<file path="config.mk">
export PLATFORM = asap7
export DESIGN_NAME = frogger_game_ctrl
export DESIGN_NICKNAME = d
export VERILOG_FILES = /design/src/rtl/frogger_game_ctrl.sv
export SDC_FILE = /design/constraint.sdc
export NUM_CORES = 1
export LEC_CHECK = 0
export ABC_CLOCK_PERIOD_IN_PS = 210
export BUFFER_PORTS_ARGS = -buffer_cell BUFx2_ASAP7_75t_R
export CORE_ASPECT_RATIO = 1.2
export CORE_UTILIZATION = 51
export CORNER = BC
export DETAILED_ROUTE_END_ITERATION = 10
export HOLD_SLACK_MARGIN = 3.0
export MAX_ROUTING_LAYER = M5
export PLACE_DENSITY = 0.77
export REMOVE_ABC_BUFFERS = 1
export SETUP_SLACK_MARGIN = 2.0
export SYNTH_ARGS = -nofsm -noshare
export SYNTH_HDL_FRONTEND = slang
export SYNTH_SLANG_ARGS = --single-unit
</file>
<file path="constraint.sdc">
# times in ps, capacitances in fF
create_clock -name clk -period 210 [get_ports clk]
set_input_delay 42 -clock clk [delete_from_list [all_inputs] [get_ports clk]]
set_output_delay 42 -clock clk [all_outputs]
set_load 10 [all_outputs]
</file>
<file path="src/rtl/frogger_game_ctrl.sv">
`default_nettype none
// ============================================================================
// Module      : frogger_game_ctrl
// Description : Game sequencer for the 8x8 Frogger display. Scrolls six
//               traffic lanes, merges them with the frog bitmap, detects
//               collisions and goal arrival, tracks lives and score, and
//               drives the composed display rows including the HIT, WIN
//               and OVER animations.
// Revision    : 1.0 - initial release
// ============================================================================
module frogger_game_ctrl #(
  parameter int SCROLL_DIV = 12500000,
  parameter int BLINK_DIV  = 6250000,
  parameter int LIVES      = 3
) (
  input  logic       clk,
  input  logic       reset,
  input  logic       move_tick,
  input  logic [7:0] frog_0,
  input  logic [7:0] frog_1,
  input  logic [7:0] frog_2,
  input  logic [7:0] frog_3,
  input  logic [7:0] frog_4,
  input  logic [7:0] frog_5,
  input  logic [7:0] frog_6,
  input  logic [7:0] frog_7,
  output logic       frog_reset,
  output logic [7:0] fila_0,
  output logic [7:0] fila_1,
  output logic [7:0] fila_2,
  output logic [7:0] fila_3,
  output logic [7:0] fila_4,
  output logic [7:0] fila_5,
  output logic [7:0] fila_6,
  output logic [7:0] fila_7,
  output logic [1:0] lives,
  output logic [3:0] score,
  output logic [2:0] state
);

  localparam int SCW = (SCROLL_DIV > 1) ? $clog2(SCROLL_DIV) : 1;
  localparam int BCW = (BLINK_DIV > 1) ? $clog2(BLINK_DIV) : 1;
  localparam logic [SCW-1:0] SCROLL_LAST = SCW'(SCROLL_DIV - 1);
  localparam logic [BCW-1:0] BLINK_LAST  = BCW'(BLINK_DIV - 1);
  localparam logic [1:0]     LIVES_INIT  = 2'(LIVES);
  localparam logic [7:0]     LANE_INIT [1:6] = '{8'hC0, 8'h18, 8'h88, 8'h60, 8'h03, 8'h90};

  typedef enum logic [2:0] {
    S_IDLE = 3'd0,
    S_PLAY = 3'd1,
    S_HIT  = 3'd2,
    S_WIN  = 3'd3,
    S_OVER = 3'd4
  } state_t;

  state_t         cur_state, nxt_state;
  logic [7:0]     lane      [1:6];
  logic [7:0]     lane_row  [0:7];
  logic [7:0]     frog      [0:7];
  logic [7:0]     frame_nxt [0:7];
  logic [7:0]     frame     [0:7];
  logic [SCW-1:0] scroll_cnt;
  logic [BCW-1:0] blink_cnt;
  logic [1:0]     phase;
  logic           scroll_tick;
  logic           anim_last;
  logic           hit;
  logic           goal;

  assign frog = '{frog_0, frog_1, frog_2, frog_3, frog_4, frog_5, frog_6, frog_7};

  assign scroll_tick = (cur_state == S_PLAY) && (scroll_cnt == SCROLL_LAST);
  // Last cycle of the fourth half-phase (A,B,A,B) of an animation.
  assign anim_last   = (phase == 2'd3) && (blink_cnt == BLINK_LAST);
  assign goal        = |frog_0;

  // Full 8-row lane view; the goal row and the start row never carry traffic.
  always_comb begin
    lane_row[0] = 8'h00;
    lane_row[7] = 8'h00;
    for (int i = 1; i <= 6; i++) lane_row[i] = lane[i];
  end

  // Collision: any frog pixel sitting on a lane pixel in the same row.
  always_comb begin
    hit = 1'b0;
    for (int i = 0; i < 8; i++) hit = hit | (|(frog[i] & lane_row[i]));
  end

  // State register.
  always_ff @(posedge clk) begin
    if (reset) cur_state <= S_IDLE;
    else       cur_state <= nxt_state;
  end

  // Next-state logic; a collision outranks reaching the goal.
  always_comb begin
    nxt_state = cur_state;
    case (cur_state)
      S_IDLE: if (move_tick) nxt_state = S_PLAY;
      S_PLAY: begin
        if (hit)       nxt_state = S_HIT;
        else if (goal) nxt_state = S_WIN;
      end
      S_HIT:  if (anim_last) nxt_state = (lives == 2'd1) ? S_OVER : S_PLAY;
      S_WIN:  if (anim_last) nxt_state = S_PLAY;
      S_OVER: if (move_tick) nxt_state = S_IDLE;
      default: nxt_state = S_IDLE;
    endcase
  end

  // Scroll timer: runs only in PLAY, restarts when a new game begins.
  always_ff @(posedge clk) begin
    if (reset)                                           scroll_cnt <= '0;
    else if (cur_state == S_IDLE && nxt_state == S_PLAY) scroll_cnt <= '0;
    else if (scroll_tick)                                scroll_cnt <= '0;
    else if (cur_state == S_PLAY)                        scroll_cnt <= scroll_cnt + 1'b1;
  end

  // Lane contents: odd lanes rotate left, even lanes rotate right.
  always_ff @(posedge clk) begin
    if (reset || (cur_state == S_OVER && move_tick)) begin
      for (int i = 1; i <= 6; i++) lane[i] <= LANE_INIT[i];
    end else if (scroll_tick) begin
      for (int i = 1; i <= 6; i++) begin
        if (i % 2 == 1) lane[i] <= {lane[i][6:0], lane[i][7]};
        else            lane[i] <= {lane[i][0], lane[i][7:1]};
      end
    end
  end

  // Animation timer: half-phase counter plus phase index, idle outside HIT/WIN.
  always_ff @(posedge clk) begin
    if (reset || !(cur_state == S_HIT || cur_state == S_WIN)) begin
      blink_cnt <= '0;
      phase     <= 2'd0;
    end else if (blink_cnt == BLINK_LAST) begin
      blink_cnt <= '0;
      phase     <= phase + 2'd1;
    end else begin
      blink_cnt <= blink_cnt + 1'b1;
    end
  end

  // Lives, score and frog-return pulse, applied when an animation completes.
  always_ff @(posedge clk) begin
    if (reset) begin
      lives      <= LIVES_INIT;
      score      <= 4'd0;
      frog_reset <= 1'b0;
    end else begin
      frog_reset <= 1'b0;
      if (cur_state == S_HIT && anim_last) begin
        lives      <= lives - 2'd1;
        frog_reset <= 1'b1;
      end
      if (cur_state == S_WIN && anim_last) begin
        if (score != 4'd15) score <= score + 4'd1;
        frog_reset <= 1'b1;
      end
      if (cur_state == S_OVER && move_tick) begin
        lives <= LIVES_INIT;
        score <= 4'd0;
      end
    end
  end

  // Frame composition for the current state and animation phase.
  always_comb begin
    for (int i = 0; i < 8; i++) begin
      frame_nxt[i] = lane_row[i] | frog[i];
      case (cur_state)
        S_HIT:  frame_nxt[i] = phase[0] ? lane_row[i] : 8'hFF;
        S_WIN:  if (!phase[0]) frame_nxt[i] = (i == 0) ? 8'hFF : 8'h00;
        S_OVER: frame_nxt[i] = (8'h01 << i) | (8'h80 >> i);
        default: ;
      endcase
    end
  end

  // Registered frame, one cycle behind lanes/frog/state.
  always_ff @(posedge clk) begin
    if (reset) begin
      for (int i = 0; i < 8; i++) frame[i] <= 8'h00;
    end else begin
      for (int i = 0; i < 8; i++) frame[i] <= frame_nxt[i];
    end
  end

  assign fila_0 = frame[0];
  assign fila_1 = frame[1];
  assign fila_2 = frame[2];
  assign fila_3 = frame[3];
  assign fila_4 = frame[4];
  assign fila_5 = frame[5];
  assign fila_6 = frame[6];
  assign fila_7 = frame[7];
  assign state  = cur_state;

endmodule
`default_nettype wire
</file>
==> flow_summary.toml, run 1 <==
[run_status]
status = "finished with violations"
failed_checks = "negative setup slack"

[yosys]
synth_ff_type = "DFFHQNx1"
ys_seq_area_share_pct = 46.0
syn_area_um2 = 108
synth_area_per_cell_um2 = 0.133
yosysUniqueCellTypes = 38
yosysWarnings = 3
postSynthCellCount = 816
async_reset_ff_share_pct = 0
yosys_register_bits = 171

[timing]
maxSlewHeadroom_pct = 71.6
rsz0062_at_grt = "true"
fmax_mhz = 4600
hold_violations = 0
worst_slew_pin_slew_ps = 90.9
tns_ps = -144
fin_ws_ps = -7.48
finalCritPeriodShare_pct = 104
period_minus_slack_ps = 217
slew_viol_final = 0
finalSetupViolCount = 53
skew_ps = 5.59

[drt]
dr.pass1.iters = 4
routed-wl-m4_um = 252
routed-wl-m3_um = 1220
wl_um = 2380
antenna_left = 0
drt-initial-drc-count = 170
vias = 8192
wire_per_inst_um = 1.95
drc = 0
viasPerCell = 6.72
wl_m2_um = 831

[placement]
io_buffers = 140
placed_cell_area_um2 = 128
place_hpwl_um = 1690
place_congestion = 0.616

[setup_path]
crit_top_cell = "OR4x1"
startpoint_type = "flip-flop"
slowest_delay_ps = 40
criticalPathCategory = "flip-flop to flip-flop"
cp.arrival_ps = 272
path_delay_family = "simple AND/OR/NAND/NOR gates"
required_ps = 264
slowest_stage = "OR5x1"
cp-end-kind = "flip-flop"
crit_chain = "OR4x1 -> OR4x1 -> OR5x1 -> OR4x1 -> XOR2x2 -> AND2x2"
path_max_fanout = 5
path_buf_inv = 0

[floorplanning]
rows = 58
io_pins = 141
chipHeight_um = 18.0
core-area_um2 = 207
dieArea_um2 = 275
start_util_pct = 52.3
die_width_um = 15.3

[grt]
grt_max_degree = 32
gr-total-overflow = 0
grt_first_pass_wirelength_um = 3500
grt_pass1_vias = 7326
grt_use_total_pct = 12.9

[hold_path]
min_path_type = "primary input to flip-flop"

[cts]
cts_max_path_buffers = 2
clk_pin_slew_ps = 18
insertion_delay_ps = 64
cts_tree = "done"
cts_max_level = 4
numCtsBuffers = 17
clock-sinks = 171
clock-root-buffer = "BUFx4"

[final_layout]
antenna_cells = 0
drive_gt1_share_pct = 40.1
nNetsFinal = 1157
fillers = 1026
multiInputGateArea_um2 = 50.3
regArea_um2 = 49.9
area_growth_pct = 31.2
design_area_um2 = 142

[pwr]
peakVddDrop_mv = 6.25
cellPowerDensity_nw_per_um2 = 21900
p_leak_nw = 96.0
p_total_w = 0.00312

[flow_run]
maxCapViolations = 0
## what timing repair did
item                       in CTS  in global routing
setup buffers                   5                 21
cloned                          3                  9
hold buffers                   16                  7
hold endpoints to repair       16                  7
pin swaps                      32                 36
setup endpoints to repair      78                133
resized for setup              22                 33
## per-layer routing
metal / vias to the layer above / track usage [%] / part of all wire [%]
M1: 3288 / - / -
M2: 4309 / 21.6 / 35
M3: 505 / 20.9 / 51
M4: 90 / 2.92 / 11
M5: 0 / 2.80 / 3.4
M6: 0 / - / 0
M7: - / - / 0
## cells by family after synthesis
family / Yosys count / share of synthesized area (%)
buffers and inverters: 180 / 8.55
and+or+nand+nor: 263 / 22.2
AOI/OAI and AO/OA: 185 / 20.8
xor gates and xnor gates: 17 / 2.53
DFF: 171 / 46.0
## state kept, by name (all words and copies together), names as in the netlist
signal,cells
blink_cnt,23
frame,64
frog_reset,1
lane,48
lives,2
phase,2
score,4
scroll_cnt,24
state,3
## worst paths after layout
kind,startpoint,depth (start not counted),endpoint,slack (ps)
setup / recovery,scroll_cnt[3],6,scroll_cnt[23],-7
hold / removal,frog_5[2],4,frame[0][42],5
hold reg to reg,lane[0][21],1,lane[0][20],38
setup reg to reg,scroll_cnt[3],6,scroll_cnt[23],-7
## tightest hold or removal path, cell delays in order
cell and delay, ps:
BUFx2 12, NAND2x1 8, AO21x1 14, AOI21x1 6
## report_power, final
group	internal [W]	total [W]	switching (W)
clock	0.000692	0.00124	0.000548
sequential	0.00129	0.00130	0.0000142
combinational	0.000218	0.000579	0.000361
total	0.00219	0.00312	0.000923
## synthesized netlist by cell type, types with 2 or more instances
library cell,instances,area [um^2]
AND4x1,4,0.408
DFFHQNx1,171,49.9
INVx1,138,6.04
OAI22x1,3,0.437
AO21x1,16,1.40
AND2x4,2,0.292
BUFx2,33,2.41
NOR2x1,46,4.02
AND2x2,18,1.57
OAI21x1,12,1.40
XOR2x2,12,1.92
OR4x1,28,2.86
OR2x2,14,1.22
AO22x1,54,7.09
AOI22x1,12,1.75
OR3x1,21,1.84
OR5x1,4,0.467
OA21x2,14,1.43
AO222x2,2,0.350
AOI21x1,27,3.15
AND5x1,3,0.350
NAND2x1,77,6.74
OA211x2,38,4.43
XNOR2x2,4,0.642
AND3x1,42,3.67
BUFx3,5,0.437
AOI211x1,2,0.350
AO221x1,4,0.583
## per-stage QoR
step           utilization, %  instances  setup WS, ps  hold WS (ps)
3_3_place_gp             61.6       1126         -16.2          37.3
3_5_place_dp             61.6       1126         -16.7          37.1
5_1_grt                  68.6       1219         -11.0          2.92
4_1_cts                  66.4       1182         -4.31          3.51
6_report                 68.6       1219         -7.48          4.86
2_1_floorplan               -        776          -250          36.0
## cell usage in the layout (no fill, tap or decap), types with 14 or more instances in the layout
cell type  instances
AO22x1            53
BUFx2            161
OR4x1             28
AOI21x1           27
BUFx6f            18
NAND2x1           75
NOR2x1            45
DFFHQNx1         171
AND2x2            17
BUFx3            101
OA21x2            14
OA211x2           38
AO21x1            16
BUFx10            17
INVx1            137
OR3x1             21
AND3x1            42
## layout make-up
type	count	share of cell area [%]
timing repair buffer	292	17.8
tap	116	2.38
clock buffer	20	3.29
multi-input combinational	468	35.4
sequential	171	35.1
clock inverter	12	1.71
inverter	140	4.38
(Power assumes the default switching activity.)
==> run 2, diff against run 1 <==
--- a/config.mk
+++ b/config.mk
@@ -12,7 +12,6 @@
 export CORNER = BC
 export DETAILED_ROUTE_END_ITERATION = 10
 export HOLD_SLACK_MARGIN = 3.0
-export MAX_ROUTING_LAYER = M5
 export PLACE_DENSITY = 0.77
 export REMOVE_ABC_BUFFERS = 1
 export SETUP_SLACK_MARGIN = 2.0
==> flow_summary.toml, run 2 (same netlist as run 1, synthesis figures left out) <==
[grt]
grt_max_degree = 36
grt_first_pass_wirelength_um = 3500
gr-total-overflow = 0
grt_use_total_pct = 9.92
grt_pass1_vias = 7467

[final_layout]
largest_reg_flops = 64
reg.largest.list = "frame x64, lane x48, scroll_cnt x24"
final_cell_mix = "171 x DFFHQNx1, 154 x BUFx2, 138 x INVx1, 102 x BUFx3, 76 x NAND2x1"
largest_register = "frame"
area_growth_pct = 28.9
drive_gt1_share_pct = 39.5
antenna_cells = 0
final_common_cell = "DFFHQNx1"
fillers = 1004
nNetsFinal = 1144

[drt]
routed-wl-m4_um = 240
routed-wl-m3_um = 1170
viasPerCell = 6.70
vias = 8084
wl_um = 2320
wire_per_inst_um = 1.92
antenna_left = 0
dr.pass1.iters = 4
wl_m2_um = 818
drc = 0
routed.top_layer = "M5"
drt-initial-drc-count = 118

[floorplanning]
start_util_pct = 52.3
dieArea_um2 = 275
die_width_um = 15.3
io_pins = 141
chipHeight_um = 18.0
core-area_um2 = 207
rows = 58

[timing]
finalCritPeriodShare_pct = 104
whs_ps = 6.34
finalSetupViolCount = 52
fmax_mhz = 4580
worst_slew_pin_slew_ps = 79.6
hold_violations = 0
skew_ps = 4.81
slew_viol_final = 0
fin_ws_ps = -8.11
maxSlewHeadroom_pct = 75.1
rsz0062_at_grt = "true"
period_minus_slack_ps = 218
tns_ps = -282

[placement]
place_hpwl_um = 1690
io_buffers = 140
place_congestion = 0.569

[setup_path]
criticalPathCategory = "flip-flop to flip-flop"
r2r_setup_slack_ps = -8
path_max_fanout = 15
cp-end-kind = "flip-flop"
required_ps = 268
startpoint_type = "flip-flop"
cp.arrival_ps = 276

[cts]
clock-root-buffer = "BUFx4"
cts_max_path_buffers = 2
insertion_delay_ps = 64
clock-sinks = 171
clk_pin_slew_ps = 14
numCtsBuffers = 17
cts_max_level = 4
cts_tree = "done"

[pwr]
p_leak_nw = 93.8
cellPowerDensity_nw_per_um2 = 21500
peakVddDrop_mv = 7.86

[run_status]
status = "finished with violations"
failed_checks = "negative setup slack"

[hold_path]
min_path_type = "primary input to flip-flop"

[flow_run]
maxCapViolations = 0
-- run 2: timing repair --
item / 4_1_cts / 5_1_grt
cloned: 3 / 5
endpoints found under the setup margin: 78 / 122
setup buffers: 8 / 18
pin swaps: 27 / 22
hold buffers: 16 / 0
gates resized for setup: 19 / 26
hold endpoints to repair: 16 / 0
-- run 2: metal layers --
metal | track usage (%) | vias up
M5 | 3.16 | 0
M4 | 2.83 | 100
M1 | - | 3261
M6 | 0 | 0
M3 | 21.1 | 490
M7 | 0 | -
M2 | 21.2 | 4233
-- run 2: layout make-up --
class	instances	area, um^2	share of cell area (%)
Clock buffer	20	4.32	3.09
Clock inverter	12	1.82	1.30
Inverter	140	6.17	4.41
Multi-Input combinational cell	466	50.0	35.8
Sequential cell	171	49.9	35.7
Tap cell	116	3.38	2.42
Timing Repair Buffer	281	24.2	17.3
-- run 2: worst max-delay path, stage by stage (launching register included) --
cell and delay, ps:
DFFHQNx1 38, OR4x1 28, OR4x1 27, BUFx3 18, OR4x2 36, AND2x4 25
BUFx12f 18, AO22x1 20
-- run 2: power breakdown --
group          total [W]  switching [W]  internal, W
logic           0.000565       0.000356     0.000209
clock network    0.00115       0.000521     0.000625
registers        0.00130      0.0000142      0.00129
-- run 2: worst paths after layout --
path	start	to	depth (start not counted)
worst max-delay path	scroll_cnt[3]	lane[0][53]	7
worst min-delay path	frog_7[2]	frame[0][58]	4
worst max register to register	scroll_cnt[3]	lane[0][53]	7
worst min register to register	lane[0][41]	lane[0][41]	1
-- run 2: per-stage QoR --
step	total power [W]	util [%]	instance area, um^2	cells	setup slack (ps)
CTS	0.00300	66.0	137	1183	-8.58
detailed placement	0.00187	61.6	128	1124	-24.8
finish	0.00301	67.5	140	1206	-8.11
global route	0.00307	67.5	140	1206	-14.3
global placement	0.00187	61.6	128	1124	-23.3
floorplan	0.00172	-	105	776	-250
==> run 3, diff against run 2 <==
--- a/config.mk
+++ b/config.mk
@@ -5,14 +5,14 @@
 export SDC_FILE = /design/constraint.sdc
 export NUM_CORES = 1
 export LEC_CHECK = 0
-export ABC_CLOCK_PERIOD_IN_PS = 210
+export ABC_CLOCK_PERIOD_IN_PS = 230
 export BUFFER_PORTS_ARGS = -buffer_cell BUFx2_ASAP7_75t_R
 export CORE_ASPECT_RATIO = 1.2
-export CORE_UTILIZATION = 51
+export CORE_UTILIZATION = 56
 export CORNER = BC
 export DETAILED_ROUTE_END_ITERATION = 10
 export HOLD_SLACK_MARGIN = 3.0
-export PLACE_DENSITY = 0.77
+export PLACE_DENSITY = 0.81
 export REMOVE_ABC_BUFFERS = 1
 export SETUP_SLACK_MARGIN = 2.0
 export SYNTH_ARGS = -nofsm -noshare
==> constraint.sdc (replaced) <==
# times in ps, capacitances in fF
create_clock -name clk -period 230 [get_ports clk]
set_input_delay 46 -clock clk [delete_from_list [all_inputs] [get_ports clk]]
set_output_delay 46 -clock clk [all_outputs]
set_load 10 [all_outputs]
==> flow_summary.toml, run 3 (same netlist as run 1, synthesis figures left out) <==
[timing]
whs_ps = 9.33
rsz0062_at_grt = "false"
finalCritPeriodShare_pct = 97.0
fin_ws_ps = 6.80
hold_violations = 0
period_minus_slack_ps = 223
finalSetupViolCount = 0
slew_viol_final = 0
fmax_mhz = 4480
tns_ps = 0
worst_slew_pin_slew_ps = 107
skew_ps = 4.25
maxSlewHeadroom_pct = 66.7

[drt]
drc = 0
dr.pass1.iters = 3
vias = 7762
wl_um = 2180
drt-initial-drc-count = 152
wire_per_inst_um = 1.92
antenna_left = 0
viasPerCell = 6.85

[final_layout]
fillers = 939
final_common_cell = "DFFHQNx1"
area_growth_pct = 22.3
largest_register = "frame"
antenna_cells = 0
design_area_um2 = 133
final_cell_mix = "171 x DFFHQNx1, 154 x BUFx2, 138 x INVx1, 77 x NAND2x1"
reg.largest.list = "frame x64, lane x48, scroll_cnt x24"
multiInputGateArea_um2 = 49.5
nNetsFinal = 1075
drive_gt1_share_pct = 34.9
largest_reg_flops = 64
regArea_um2 = 49.9

[cts]
clock-root-buffer = "BUFx4"
cts_max_path_buffers = 2
insertion_delay_ps = 64
cts_tree = "done"
clock-sinks = 171
clk_pin_slew_ps = 14
numCtsBuffers = 17
cts_max_level = 4

[grt]
grt_max_degree = 47
grt_first_pass_wirelength_um = 3400
gr-total-overflow = 0
grt_use_total_pct = 10.4
grt_pass1_vias = 7200

[setup_path]
startpoint_type = "flip-flop"
cp.arrival_ps = 275
criticalPathCategory = "flip-flop to flip-flop"
cp-end-kind = "flip-flop"
path_max_fanout = 45
required_ps = 282

[placement]
io_buffers = 140
placed_cell_area_um2 = 124
place_congestion = 0.558
place_hpwl_um = 1650
pre_cts_ws_ps = -3.26

[run_status]
status = "finished, final reports clean"

[flow_run]
maxCapViolations = 0

[pwr]
peakVddDrop_mv = 7.46
cellPowerDensity_nw_per_um2 = 21600
p_leak_nw = 82.9

[floorplanning]
chipHeight_um = 17.2
io_pins = 141
rows = 56
dieArea_um2 = 253
core-area_um2 = 191
start_util_pct = 56.7
die_width_um = 14.7

[hold_path]
min_path_type = "primary input to flip-flop"
## run 3: worst paths after layout
path / from / to / slack [ps] / cells past startpoint
worst max register to register: state[1] / frame[0][19] / 7 / 8
worst min register to register: lane[0][47] / lane[0][40] / 37 / 1
worst min-delay path: frog_7[3] / frame[0][59] / 9 / 4
worst max-delay path: state[1] / frame[0][19] / 7 / 8
## run 3: through the flow
step	power (W)	std cells	utilization (%)
5_1_grt	0.00291	1133	69.4
3_5_place_dp	0.00170	1081	64.7
2_1_floorplan	0.00157	776	-
4_1_cts	0.00285	1127	69.0
3_3_place_gp	0.00169	1081	64.7
6_report	0.00286	1133	69.4
## run 3: area by class of cell
| cell class | instances | share of cell area [%] |
|---|---|---|
| clock buffers | 23 | 4.12 |
| clock inverters | 9 | 1.34 |
| inverters | 140 | 4.65 |
| multi-input cells | 466 | 37.3 |
| flip-flops and latches | 171 | 37.6 |
| well taps | 112 | 2.46 |
| repair buffers | 212 | 12.5 |
## run 3: power breakdown
part | switching [W] | leakage, nW | internal [W]
registers | 0.0000137 | 27.2 | 0.00117
logic | 0.000314 | 49.6 | 0.000165
clock network | 0.000478 | 6.11 | 0.000712
## run 3: metal layers
metal	GRT usage, %	wire length, um	vias to the layer above
M7	0	0	-
M6	0	0	0
M5	2.81	65	0
M4	3.12	214	92
M3	22.3	1120	458
M2	22.5	774	4089
M1	-	-	3123
## run 3: worst max-delay path, cell delays in order (launching register included)
cell	delay [ps]
DFFHQNx1	47
INVx2	8
BUFx3	18
AND2x2	22
AOI21x1	15
BUFx6f	27
NAND2x1	10
OA211x2	30
NOR2x1	8
## run 3: timing repair
item	4_1_cts	5_1_grt
hold buffers	14	1
setup endpoints to repair	3	49
gates resized for setup	1	3
setup buffers	0	4
endpoints found under the hold margin	14	1
pin swaps	1	4
cloned	0	1
